==> config.mk <==
export PLATFORM = ihp-sg13g2
export DESIGN_NAME = button_debounce
export DESIGN_NICKNAME = d
export VERILOG_FILES = /design/src/rtl/button_pkg.sv /design/src/rtl/sync_2ff.sv /design/src/rtl/button_debounce.sv
export SDC_FILE = /design/constraint.sdc
export NUM_CORES = 1
export LEC_CHECK = 0
export ABC_AREA = 1
export BUFFER_PORTS_ARGS = -buffer_cell sg13g2_buf_1
export CAP_MARGIN = 20
export CORE_AREA = 25 25 135 138
export DETAILED_ROUTE_END_ITERATION = 7
export DIE_AREA = 0 0 160 163
export PLACE_DENSITY_LB_ADDON = 0.12
export SETUP_SLACK_MARGIN = 0.05
export SYNTH_ARGS = -nofsm -noshare
export SYNTH_HDL_FRONTEND = slang
export SYNTH_SLANG_ARGS = --single-unit
==> constraint.sdc <==
create_clock -name clk -period 1.6 [get_ports clk]
set_clock_uncertainty 0.2 [all_clocks]
set_input_delay 0.08 -clock clk [delete_from_list [all_inputs] [get_ports clk]]
set_output_delay 0.08 -clock clk [all_outputs]
set_load 0.03 [all_outputs]
==> src/rtl/button_pkg.sv <==
// Shared types and sizing helpers for the push-button conditioning path.
package button_pkg;

   typedef enum logic [1:0] {
      IDLE         = 2'd0,
      PRESS_WAIT   = 2'd1,
      PRESSED      = 2'd2,
      RELEASE_WAIT = 2'd3
   } btn_state_t;

   // Counter width wide enough for the larger of the debounce and hold spans.
   function automatic int cnt_width(input int deb, input int hold);
      int span;
      if (deb > hold) begin
         span = deb;
      end else begin
         span = hold;
      end
      return $clog2(span + 1);
   endfunction

endpackage

==> src/rtl/sync_2ff.sv <==
// Two-flop synchroniser for asynchronous pin inputs, synchronous reset to 0.
module sync_2ff (
   input  logic clk,
   input  logic rst,
   input  logic d,
   output logic q
);

   logic s1_r;
   logic s2_r;

   // Metastability filter: first flop may go metastable, second one settles.
   always_ff @(posedge clk) begin
      if (rst) begin
         s1_r <= 1'b0;
         s2_r <= 1'b0;
      end else begin
         s1_r <= d;
         s2_r <= s1_r;
      end
   end

   assign q = s2_r;

endmodule

==> src/rtl/button_debounce.sv <==
// Debounces a raw push-button into level, press/release pulses and a one-shot hold event.
// The release pulse port is named release_pulse because "release" is a reserved word.
module button_debounce
   import button_pkg::*;
#(
   parameter int DEB        = 240000,
   parameter int HOLD       = 12000000,
   parameter bit ACTIVE_LOW = 1'b0
) (
   input  logic clk,
   input  logic rst,
   input  logic button_in,
   output logic level,
   output logic press,
   output logic release_pulse,
   output logic hold
);

   localparam int W = cnt_width(DEB, HOLD);
   localparam logic [W-1:0] ZERO      = W'(0);
   localparam logic [W-1:0] ONE       = W'(1);
   localparam logic [W-1:0] DEB_LAST  = W'(DEB - 1);
   localparam logic [W-1:0] HOLD_LAST = W'(HOLD - 1);
   localparam logic [W-1:0] HOLD_MAX  = W'(HOLD);

   logic       b_s;
   logic       s2_s;
   btn_state_t state_r, state_s;
   logic [W-1:0] cnt_r, cnt_s;
   logic [W-1:0] hcnt_r, hcnt_s;
   logic       hdone_r, hdone_s;
   logic       level_r, level_s;
   logic       press_r, press_s;
   logic       release_r, release_s;
   logic       hold_r, hold_s;
   logic       holding_s;
   logic       hold_due_s;

   assign b_s = button_in ^ ACTIVE_LOW;

   sync_2ff u_sync (
      .clk (clk),
      .rst (rst),
      .d   (b_s),
      .q   (s2_s)
   );

   // Next-state, counters and output pulses.
   always_comb begin
      state_s   = state_r;
      cnt_s     = cnt_r;
      hcnt_s    = hcnt_r;
      hdone_s   = hdone_r;
      level_s   = level_r;
      press_s   = 1'b0;
      release_s = 1'b0;
      hold_s    = 1'b0;

      holding_s  = (state_r == PRESSED) || (state_r == RELEASE_WAIT);
      hold_due_s = holding_s && (hcnt_r == HOLD_LAST) && !hdone_r;

      // Release bounces keep counting so hold timing is measured from the press.
      if (holding_s && (hcnt_r < HOLD_MAX)) begin
         hcnt_s = hcnt_r + ONE;
      end else begin
         hcnt_s = hcnt_r;
      end

      case (state_r)
         IDLE: begin
            if (s2_s) begin
               state_s = PRESS_WAIT;
               cnt_s   = ONE;
            end else begin
               state_s = IDLE;
            end
         end
         PRESS_WAIT: begin
            if (!s2_s) begin
               state_s = IDLE;
               cnt_s   = ZERO;
            end else if (cnt_r == DEB_LAST) begin
               state_s = PRESSED;
               press_s = 1'b1;
               level_s = 1'b1;
               hcnt_s  = ZERO;
               hdone_s = 1'b0;
            end else begin
               cnt_s = cnt_r + ONE;
            end
         end
         PRESSED: begin
            if (!s2_s) begin
               state_s = RELEASE_WAIT;
               cnt_s   = ONE;
            end else begin
               state_s = PRESSED;
            end
         end
         RELEASE_WAIT: begin
            if (s2_s) begin
               state_s = PRESSED;
               cnt_s   = ZERO;
            end else if (cnt_r == DEB_LAST) begin
               state_s   = IDLE;
               release_s = 1'b1;
               level_s   = 1'b0;
            end else begin
               cnt_s = cnt_r + ONE;
            end
         end
         default: begin
            state_s = IDLE;
            cnt_s   = ZERO;
            level_s = 1'b0;
         end
      endcase

      // An accepted release on the hold edge consumes the hold for this press.
      if (hold_due_s) begin
         hdone_s = 1'b1;
         hold_s  = !release_s;
      end else begin
         hold_s = 1'b0;
      end
   end

   // State and registered outputs.
   always_ff @(posedge clk) begin
      if (rst) begin
         state_r   <= IDLE;
         cnt_r     <= ZERO;
         hcnt_r    <= ZERO;
         hdone_r   <= 1'b0;
         level_r   <= 1'b0;
         press_r   <= 1'b0;
         release_r <= 1'b0;
         hold_r    <= 1'b0;
      end else begin
         state_r   <= state_s;
         cnt_r     <= cnt_s;
         hcnt_r    <= hcnt_s;
         hdone_r   <= hdone_s;
         level_r   <= level_s;
         press_r   <= press_s;
         release_r <= release_s;
         hold_r    <= hold_s;
      end
   end

   assign level         = level_r;
   assign press         = press_r;
   assign release_pulse = release_r;
   assign hold          = hold_r;

endmodule

==> results of run 1 <==
[cells by family (layout without fill, tap and decap cells)]
logic type	Yosys count	after routing
other	1	57
AND/OR/NAND/NOR	191	191
AO/OA/AOI/OAI	37	37
buffers and inverters	56	217
XOR/XNOR	5	5
flip-flops	57	57
[worst max-delay path: cells and delay by family (launching register included)]
kind	cells	cell delay [ps]
AO/OA/AOI/OAI	1	100
buffers and inverters	2	150
flip-flops	1	200
AND/OR/NAND/NOR	9	930
[where the power goes]
group          switching [mW]  internal [mW]
Clock                   0.448          0.821
Sequential            0.00196           1.93
Combinational          0.0528         0.0302
[per-layer routing]
layer | wire length, microns | vias up | GRT usage [%]
Metal1 | - | 1565 | -
Metal2 | 6206 | 1167 | 15.16
Metal3 | 3474 | 38 | 7.256
Metal4 | 223 | 0 | 0
Metal5 | 0 | - | 0
[state kept, by name (all words and copies together), names as in the netlist]
name	count
u_sync.s1_r	1
release_pulse	1
press	1
hdone_r	1
state_r	2
u_sync.q	1
hcnt_r	24
cnt_r	24
hold	1
level	1
[final cells by class]
| class | instances | share of cell area, % |
|---|---|---|
| clock inverters | 7 | 0.4924 |
| tie cells | 57 | 5.346 |
| multi-input cells | 233 | 32.94 |
| clock buffers | 25 | 5.815 |
| repair buffers | 133 | 15.08 |
| inverters | 52 | 4.033 |
| flip-flops and latches | 57 | 36.30 |
[worst min-delay path by stage]
stage                     cells after the start          end        start
after CTS                                     1     u_sync.q  u_sync.s1_r
final                                         1     u_sync.q  u_sync.s1_r
after floorplan                               1  u_sync.s1_r    button_in
after detailed placement                      2  u_sync.s1_r    button_in
after global placement                        2  u_sync.s1_r    button_in
after global routing                          3  u_sync.s1_r    button_in
[timing repair]
| action | CTS | global route |
|---|---|---|
| gates cloned | 0 | 0 |
| pin swaps | 14 | 15 |
| endpoints found under the setup margin | 40 | 53 |
| endpoints found under the hold margin | 18 | 0 |
| setup buffers | 25 | 12 |
| resized for setup | 33 | 62 |
| hold buffers | 2 | 0 |
[per-stage QoR]
step	instances	setup TNS, ps	power (mW)	util (%)	worst slack [ps]
finish	564	-931.8	3.288	64.50	-112.5
global route	564	-5801	3.391	64.50	-252.7
CTS	560	-570.1	3.296	61.00	-93.57
detailed placement	502	-2196	2.011	53.92	-135.0
global placement	502	-1395	2.010	53.92	-94.32
floorplan	403	-106.5	1.990	-	-34.51
[layout by cell type (no fill, tap or decap), drive strengths merged, types with 5 or more instances in the layout]
cell      n
a21oi    23
and2      5
buf     156
dfrbpq   57
inv      59
nand2    40
nand3    16
nand4     8
nor2     44
nor2b    15
nor3     45
nor4     11
o21ai     9
tiehi    57
==> results.md, run 1 <==
- Reg-to-Reg End: hcnt_r[23]
- Mapped Cells: 347
- Max_cap viols: 0
- Top post-synthesis cells by count: dfrbpq_1 (57), inv_1 (48), nor3_1 (42), nor2_1 (41), nand2_1 (30)
- Post-synth top area cell: dfrbpq_1
- PD cells: 424.8 nW/um^2
- Ant diodes: 0
- Area of the multi-input gates: 2549 sq um
- CTS Buffer Depth: 2
- Largest family of logic cells by synthesized area: simple AND/OR/NAND/NOR gates
- Placed inst area: 6468 sq um
- FP Rows: 29
- DR vias: 2,770
- # setup viols final: 30
- Path depth of the worst reg2reg path: 12
- Critical-path top delay cell: dfrbpq_2
- Worst setup path class: flip-flop to flip-flop
- DRC errors left: 0
- Simple-gate share of the synthesized area: 32.80%
- Initial DRC count: 93
- Max-fanout violation count: 1
- Final WL: 9.904 mm
- Area growth syn-to-layout: 46.31%
- Min-delay worst type: flip-flop to flip-flop
- Starting Density: 44.09%
- Xor and xnor fraction of the mapped netlist area: 1.372%
- Max-slew violations: 0
- Final Wtd Congestion: 0.4556
- Number of port buffers: 6
- Top-count cell post-synth: dfrbpq_1
- Register Area: 2809 sq um
- WHS: 64.66 ps
- Clock transition at path regs: 30 ps
- Clk sinks: 57
- Tmin final: 1712 ps
- Largest stage delay, worst path: 200 ps
- Ys Warns: 1
- Unique cell type count in the Yosys netlist: 31
- Sequential area share after synthesis: 52.80%
- First-pass GRT wire length: 16.01 mm
- Layout fillers: 646
- Final #Nets: 554
- Avg WL per Cell: 17.56 microns
- Num CTS Buffers: 17
- Total gr overflow: 0
- Via density: 4.911
- Top_reg_cell synth: dfrbpq_1
- Crit path DAT: 1720 ps
- Crit share post-route: 107.0%
- DRT Pass-1 Iters: 4
- Hpwl dp: 6.922 mm
- Syn Std Cell Area: 5289 sq um
- Tapcells: 0
- Max IR drop VDD: 3.408 mV
- GRT Total Usage: 5.352%
- Status: finished with violations
- Synth Register Bits: 57
- H-Tree Depth: 4
- CTS tree: built
- Post-synthesis mux area share: 0%
- RSZ-0062 raised after global routing: true
- Die Wd: 160 microns
- Leakage power: 300.9 nW
- Skew-Pair Late Insertion Delay: 330 ps
- Design Area, Final: 7738 sq um
- Syn Area/Cell: 15.24 sq um
- R2r startpoint: hcnt_r[22]
- Failing checks: fanout limit, setup timing
- Crit-path cells: inv_4 -> nand2_2 -> nor2_2 -> nor2b_2 -> nand2_2 -> nand4_1 -> nor3_2 -> nand4_1 -> buf_4 -> nor4_2 -> nand3_1 -> a21oi_1
- Crit path launch: hcnt_r[22]
- Die Span Y: 163 microns
- Fraction of layout cells with a size suffix above 1: 25.00%
- I/O pins: 7
- Initial antenna violation count: 0
- Largest net degree at the start of global routing: 17
- Final ANT Viol Nets: 0
- Reg-to-reg setup timing slack: -110 ps
- Final Hold Vio Count: 0
- Die area: 26,080 sq um
- Critical path startpoint category: flip-flop
- Crit. End Element: flip-flop
- Final worst slack: -112.5 ps
- FMAX: 584.0 MHz
- Worst Path Max Fanout: 3
- Core ar.: 12,000 sq um
- Root Buffer: buf_4
- Synth area leaders: dfrbpq_1 (53%), nor3_1 (7.2%), nor2_1 (5.6%)
- Top-area cell type share of the netlist area: 52.80%
- Worst setup endpoint: hcnt_r[23]
- Vias in the first global route: 2,834
- Compound-Gate Fraction of Synth Area: 6.791%
- Tightest Pin Transition: 213.1 ps
- Rel. slew slack: 91.50%
- Critical path required time: 1610 ps
(Power assumes the default switching activity.)
==> run 2: changes to the inputs <==
--- a/config.mk
+++ b/config.mk
@@ -13,6 +13,7 @@
 export DIE_AREA = 0 0 160 163
 export PLACE_DENSITY_LB_ADDON = 0.12
 export SETUP_SLACK_MARGIN = 0.05
+export SKIP_LAST_GASP = 1
 export SYNTH_ARGS = -nofsm -noshare
 export SYNTH_HDL_FRONTEND = slang
 export SYNTH_SLANG_ARGS = --single-unit
==> constraint.sdc (replaced) <==
create_clock -name clk -period 1.9 [get_ports clk]
set_clock_uncertainty 0.2 [all_clocks]
set_input_delay 0.095 -clock clk [delete_from_list [all_inputs] [get_ports clk]]
set_output_delay 0.095 -clock clk [all_outputs]
set_load 0.03 [all_outputs]
==> run 2 against run 1 <==
- final cell count down 16%
- final area down 15%
- register-to-register slack better by 240 ps
- sequential cell count unchanged
- largest power group unchanged
- the run ends with fanout limit unresolved
- sequential power down 16%
- power down 18%
- non-clock buffer count down 81
- wire length down 13%
- clock power down 20%
- clock-buffer cell count down 8
- worst hold slack worse by 2.3 ps
==> results.md, run 2 (synthesized netlist as in run 1, its figures left out) <==
- Status: finished with violations (unchanged)
- Failing checks: fanout limit (was fanout limit, setup timing)
- Final Wtd Congestion: 0.4556 (unchanged)
- RSZ-0062 raised after global routing: true (unchanged)
- Ant diodes: 0 (unchanged)
- Crit. End Element: flip-flop (unchanged)
- Die Wd: 160 microns (unchanged)
- DR vias: 2,568 (was 2,770)
- Worst hold path depth: 1 (unchanged)
- Commonest non-fill, non-tap cell in the layout: tiehi (was buf_1)
- CTS Buffer Depth: 2 (unchanged)
- Vias in the first global route: 2,554 (was 2,834)
- Total gr overflow: 0 (unchanged)
- Root Buffer: buf_4 (unchanged)
- Rel. slew slack: 89.09% (was 91.50%)
- Crit path DAT: 1790 ps (was 1720 ps)
- Largest net degree at the start of global routing: 17 (unchanged)
- FMAX: 563.3 MHz (was 584.0 MHz)
- Num CTS Buffers: 17 (unchanged)
- Die area: 26,080 sq um (unchanged)
- Core ar.: 12,000 sq um (unchanged)
- Max IR drop VDD: 2.352 mV (was 3.408 mV)
- Number of port buffers: 6 (unchanged)
- Max-slew violations: 0 (unchanged)
- Placed inst area: 5890 sq um (was 6468 sq um)
- Min-delay worst type: flip-flop to flip-flop (unchanged)
- Die Span Y: 163 microns (unchanged)
- Critical path startpoint category: flip-flop (unchanged)
- Clock transition at path regs: 30 ps (about the same)
- Via density: 5.406 (was 4.911)
- DRT Pass-1 Iters: 4 (unchanged)
- # setup viols final: 0 (was 30)
- Final #Nets: 473 (was 554)
- Final ANT Viol Nets: 0 (unchanged)
- I/O pins: 7 (unchanged)
- Tightest Pin Transition: 273.5 ps (was 213.1 ps)
- Final WL: 8.658 mm (was 9.904 mm)
- Min-Delay Endpoint: u_sync.q (unchanged)
- FP Rows: 29 (unchanged)
- Max-fanout violation count: 1 (unchanged)
- Area growth syn-to-layout: 24.08% (was 46.31%)
- Final worst slack: 124.6 ps (was -112.5 ps)
- Worst Path Max Fanout: 4 (was 3)
- Initial antenna violation count: 0 (unchanged)
- Tmin final: 1775 ps (was 1712 ps)
- GRT Total Usage: 4.814% (was 5.352%)
- Worst path most repeated cell: nand2_2
- Reg-to-reg setup timing slack: 120 ps (was -110 ps)
- Critical path required time: 1910 ps (was 1610 ps)
- R2r startpoint: cnt_r[0] (was hcnt_r[22])
- Skew-Pair Late Insertion Delay: 330 ps (about the same)
- Hold path start: u_sync.s1_r (unchanged)
- Path depth of the worst reg2reg path: 14 (was 12)
- First-pass GRT wire length: 14.35 mm (was 16.01 mm)
- Critical-path top delay cell: dfrbpq_2 (unchanged)
- Avg WL per Cell: 18.23 microns (was 17.56 microns)
- Core Util, Final: 54.70% (was 64.50%)
- Cells after DPL: 429 (was 502)
- Tapcells: 0 (unchanged)
- DRC errors left: 0 (unchanged)
- Final Hold Vio Count: 0 (unchanged)
- Design Area, Final: 6563 sq um (was 7738 sq um)
- H-Tree Depth: 4 (unchanged)
- Fin cells: 475 (was 564)
- Largest stage delay, worst path: 190 ps (was 200 ps)
- Starting Density: 44.09% (unchanged)
- Crit-path cells: nand2_2 -> nor2b_2 -> nand2_2 -> nor2b_2 -> nand2_2 -> nor2b_2 -> nand4_1 -> nor2_2 -> nand2_2 -> buf_1 -> nor3_2 -> nand3_1 -> o21ai_1 -> a21oi_1 (was inv_4 -> nand2_2 -> nor2_2 -> nor2b_2 -> nand2_2 -> nand4_1 -> nor3_2 -> nand4_1 -> buf_4 -> nor4_2 -> nand3_1 -> a21oi_1)
- Reg-to-Reg End: cnt_r[22] (was hcnt_r[23])
- Hpwl dp: 6.445 mm (was 6.922 mm)
- CTS tree: built (unchanged)
- Pre-CTS WS: 17.75 ps (was -135.0 ps)
- Initial DRC count: 165 (was 93)
- Max_cap viols: 0 (unchanged)
- PD cells: 409.8 nW/um^2 (was 424.8 nW/um^2)
- Largest registers: cnt_r x24, hcnt_r x24, state_r x2 (unchanged)
- Worst setup path class: flip-flop to flip-flop (unchanged)
- Leakage power: 361.1 nW (was 300.9 nW)
- Fraction of layout cells with a size suffix above 1: 12.21% (was 25.00%)
- Commonest non-fill, non-tap cells in the layout: tiehi (57), inv_1 (55), dfrbpq_1 (54) (was buf_1 (122), tiehi (57), inv_1 (49))
- Crit share post-route: 93.44% (was 107.0%)
- Clk sinks: 57 (unchanged)
[run 2: changes by cell type in the layout (fill, tap and decap cells not counted), moves of 9 or more]
cell and delta:
buf_1 -78, nor3_1 +24, nor3_2 -24, nor2_1 +11
nor2_2 -11, nand2_1 +10, nand2_2 -10, a21oi_1 +9
a21oi_2 -9
[run 2: per-stage QoR]
step | power, mW | TNS (ps) | hold WS [ps]
3_5_place_dp | 1.689 | 0 | 47.73
2_1_floorplan | 1.675 | 0 | -14.87
4_1_cts | 2.708 | 0 | 65.37
3_3_place_gp | 1.689 | 0 | 46.48
5_1_grt | 2.775 | -13.37 | 72.79
6_report | 2.689 | 0 | 62.41
[run 2: routing by layer]
metal	share of wire (%)	global-route usage, %	wire (microns)	up-vias
Metal1	-	-	-	1392
Metal2	58	12.85	4986	1126
Metal3	39	7.043	3353	50
Metal4	3.7	0.1052	317	0
Metal5	0	0	0	-
[run 2: cell type report]
cell class,instances,area (sq um)
Clock buffer,17,391.9
Sequential cell,57,2798
Clock inverter,7,38.10
Timing Repair Buffer,52,413.7
Inverter,52,293.9
Fill cell,695,5434
Multi-Input combinational cell,233,2214
Tie cell,57,413.7
[run 2: how the worst max path moves through the flow]
stage | from | end | slack [ps] | cells past startpoint
3_3_place_gp | cnt_r[0] | cnt_r[23] | 40 | 13
2_1_floorplan | hcnt_r[15] | hcnt_r[22] | 240 | 9
3_5_place_dp | cnt_r[0] | cnt_r[17] | 20 | 13
6_report | cnt_r[0] | cnt_r[22] | 120 | 14
5_1_grt | cnt_r[0] | cnt_r[22] | -10 | 14
4_1_cts | cnt_r[0] | cnt_r[23] | 50 | 13
[run 2: power breakdown]
| group | internal, mW | total [mW] | switching (mW) |
|---|---|---|---|
| Sequential | 1.63 | 1.63 | 0.00174 |
| Combinational | 0.0135 | 0.0510 | 0.0374 |
| Clock | 0.645 | 1.01 | 0.364 |
| Total | 2.29 | 2.69 | 0.403 |
[run 2: what timing repair did]
item	CTS	global route
hold endpoints to repair	6	0
gates resized for setup	0	12
pin swaps	2	10
hold buffers	3	0
endpoints found under the setup margin	5	22
setup buffers	3	16
[run 2: critical path, delay by kind of cell (launching register included)]
| kind | cells | cell delay (ps) |
|---|---|---|
| DFF | 1 | 190 |
| buffers and inverters | 1 | 100 |
| AOI/OAI and AO/OA | 2 | 160 |
| and+or+nand+nor | 11 | 1000 |
==> run 3: changes to the inputs <==
--- a/config.mk
+++ b/config.mk
@@ -8,9 +8,11 @@
 export ABC_AREA = 1
 export BUFFER_PORTS_ARGS = -buffer_cell sg13g2_buf_1
 export CAP_MARGIN = 20
-export CORE_AREA = 25 25 135 138
+export CELL_PAD_IN_SITES_DETAIL_PLACEMENT = 2
+export CELL_PAD_IN_SITES_GLOBAL_PLACEMENT = 2
+export CORE_AREA = 25 25 140 143
 export DETAILED_ROUTE_END_ITERATION = 7
-export DIE_AREA = 0 0 160 163
+export DIE_AREA = 0 0 165 168
 export PLACE_DENSITY_LB_ADDON = 0.12
 export SETUP_SLACK_MARGIN = 0.05
 export SKIP_LAST_GASP = 1
==> run 3 against run 2 <==
- the run ends with fanout limit, setup timing unresolved
- sequential power barely moved
- first-iteration DRC count down 4.8%
- non-clock buffer count rose by 23
- fmax shrank 8.4%
- sequential cell count is the same
- register-to-register slack got worse by 160 ps
- combinational power rose by 4.3%
- sequential share of layout area shrank 1.3 points
- utilization down 2.2 points
- critical endpoint is now cnt_r[4]
- highest routed layer unchanged
==> results.md, run 3 (synthesized netlist as in run 1, its figures left out) <==
- Status: finished with violations (unchanged)
- Failing checks: fanout limit, setup timing (was fanout limit)
- Via density: 5.446 (was 5.406)
- Vias in the first global route: 2,810 (was 2,554)
- Pint: 2.287 mW (was 2.286 mW)
- PD cells: 398.1 nW/um^2 (was 409.8 nW/um^2)
- Die Wd: 165 microns (was 160 microns)
- Hpwl dp: 7.838 mm (was 6.445 mm)
- Max_cap viols: 0 (unchanged)
- Rel. slew slack: 91.46% (was 89.09%)
- Die area: 27,720 sq um (was 26,080 sq um)
- Pre-CTS WS: -150.1 ps (was 17.75 ps)
- Sw Share: 15.49% (was 14.99%)
- Skew-Pair Late Insertion Delay: 340 ps (was 330 ps)
- Tightest Pin Transition: 214.2 ps (was 273.5 ps)
- Largest stage delay, worst path: 200 ps (was 190 ps)
- GRT Total Usage: 5.558% (was 4.814%)
- Fraction of layout cells with a size suffix above 1: 14.66% (was 12.21%)
- Total gr overflow: 0 (unchanged)
- Clock transition at path regs: 30 ps (about the same)
- Worst path most repeated cell: buf_1 (was nand2_2)
- DR vias: 2,712 (was 2,568)
- Final worst slack: -39.10 ps (was 124.6 ps)
- Largest net degree at the start of global routing: 17 (unchanged)
- FP Rows: 30 (was 29)
- Critical path required time: 1910 ps (about the same)
- First-pass GRT wire length: 17.38 mm (was 14.35 mm)
- Crit path DAT: 1950 ps (was 1790 ps)
- Part of the power in combinational logic: 2.0% (was 1.9%)
- DRC errors left: 0 (unchanged)
- Clk sinks: 57 (unchanged)
- H-Tree Depth: 4 (unchanged)
- Die Span Y: 168 microns (was 163 microns)
- I/O pins: 7 (unchanged)
- Avg WL per Cell: 22.92 microns (was 18.23 microns)
- Crit-path cells: nand2_2 -> nor2b_2 -> nand2_2 -> buf_1 -> buf_1 -> buf_1 -> buf_1 -> buf_1 -> buf_1 -> buf_1 -> buf_1 -> buf_1 -> buf_1 -> buf_1 -> buf_1 -> inv_1 -> nor2_1 -> nor3_1 -> a21oi_1 -> a21oi_1 (was nand2_2 -> nor2b_2 -> nand2_2 -> nor2b_2 -> nand2_2 -> nor2b_2 -> nand4_1 -> nor2_2 -> nand2_2 -> buf_1 -> nor3_2 -> nand3_1 -> o21ai_1 -> a21oi_1)
- Max-fanout violation count: 1 (unchanged)
- Initial antenna violation count: 0 (unchanged)
- Max IR drop VDD: 3.922 mV (was 2.352 mV)
- Setup TNS: -39.10 ps (was 0 ps)
- # setup viols final: 1 (was 0)
- Max-slew violations: 0 (unchanged)
- Final WL: 11.42 mm (was 8.658 mm)
- Root Buffer: buf_4 (unchanged)
- Worst setup path class: flip-flop to flip-flop (unchanged)
- Final ANT Viol Nets: 0 (unchanged)
- Final Hold Vio Count: 0 (unchanged)
- Worst Path Max Fanout: 3 (was 4)
- Tmin final: 1939 ps (was 1775 ps)
- Register Area: 2807 sq um (was 2798 sq um)
- DRT Pass-1 Iters: 4 (unchanged)
- Starting Density: 40.83% (was 44.09%)
- Number of port buffers: 6 (unchanged)
- Core Util, Final: 52.48% (was 54.70%)
- Initial DRC count: 157 (was 165)
- Crit share post-route: 102.1% (was 93.44%)
- CTS Buffer Depth: 2 (unchanged)
- CTS tree: built (unchanged)
- Largest registers: cnt_r x24, hcnt_r x24, state_r x2 (unchanged)
- RSZ-0062 raised after global routing: true (unchanged)
- FMAX: 515.7 MHz (was 563.3 MHz)
- Final #Nets: 496 (was 473)
- Commonest non-fill, non-tap cells in the layout: buf_1 (65), tiehi (57), inv_1 (55) (was tiehi (57), inv_1 (55), dfrbpq_1 (54))
- Critical-path top delay cell: dfrbpq_2 (unchanged)
- Clock power share: 37.8% (was 37.5%)
- Num CTS Buffers: 17 (unchanged)
- Layout fillers: 850 (was 695)
- Area growth syn-to-layout: 28.54% (was 24.08%)
- Leakage power: 399.7 nW (was 361.1 nW)
- Critical path startpoint category: flip-flop (unchanged)
- Ant diodes: 0 (unchanged)
- Seq pwr share: 60.2% (was 60.6%)
- Final Wtd Congestion: 0.4335 (was 0.4556)
- Commonest non-fill, non-tap cell in the layout: buf_1 (was tiehi)
- Crit. End Element: flip-flop (unchanged)
- Area of the multi-input gates: 2264 sq um (was 2214 sq um)
- Min-delay worst type: flip-flop to flip-flop (unchanged)
- Net Sw Power: 0.4191 mW (was 0.4030 mW)
- Tapcells: 0 (unchanged)
- Core ar.: 12,950 sq um (was 12,000 sq um)
==> run 3: changes by cell type in the layout (fill, tap and decap cells not counted), moves of 2 or more <==
cell / change
nor3_2: +4
dfrbpq_1: -5
buf_1: +21
nand2_1: -2
nand2_2: +2
nor3_1: -4
dfrbpq_2: +5
==> run 3: critical path, delay by kind of cell (launching register included) <==
kind / cells / cell delay [ps]
simple gates: 5 / 360
compound gates: 2 / 150
buf+inv: 13 / 900
flops: 1 / 200
==> run 3: worst paths after layout <==
kind                from        to  slack (ps)  cells after the start
max             cnt_r[0]  cnt_r[4]         -40                     20
min reg2reg  u_sync.s1_r  u_sync.q          60                      1
min          u_sync.s1_r  u_sync.q          60                      1
max reg2reg     cnt_r[0]  cnt_r[4]         -40                     20
==> run 3: metal layers <==
metal	track usage, %	wire length (microns)	vias to the layer above
Metal3	7.724	3963	44
Metal1	-	-	1442
Metal5	0	0	-
Metal2	15.26	7132	1226
Metal4	0	319	0
==> run 3: cell type report <==
class	instances	share of cell area, %
repair buffers	75	8.674
clock buffers	17	5.765
tie cells	57	6.085
multi-input cells	233	33.31
inverters	52	4.323
clock inverters	7	0.5604
flip-flops and latches	57	41.29
==> run 3: power groups by stage <==
stage	Combinational [mW]	Clock, mW	Sequential, mW
final	0.0532	1.02	1.63
after global routing	0.0612	1.11	1.63
after CTS	0.0497	1.04	1.63
after detailed placement	0.0456	0	1.65
after global placement	0.0451	0	1.65
after floorplan	0.0303	0	1.64
==> run 3: through the flow <==
step / hold WS (ps) / cell area [sq um] / instances / power, mW
after floorplan: -14.87 / 5695 / 403 / 1.675
after global placement: 46.39 / 5886 / 428 / 1.690
after detailed placement: 48.00 / 5886 / 428 / 1.691
after CTS: 64.60 / 6434 / 463 / 2.723
after global routing: 73.28 / 6799 / 498 / 2.797
final: 60.36 / 6799 / 498 / 2.706
==> run 3: what timing repair did <==
item | 4_1_cts | 5_1_grt
setup buffers | 8 | 35
pin swaps | 8 | 16
hold buffers | 3 | 0
gates resized for setup | 4 | 22
endpoints found under the hold margin | 4 | 0
endpoints found under the setup margin | 14 | 39
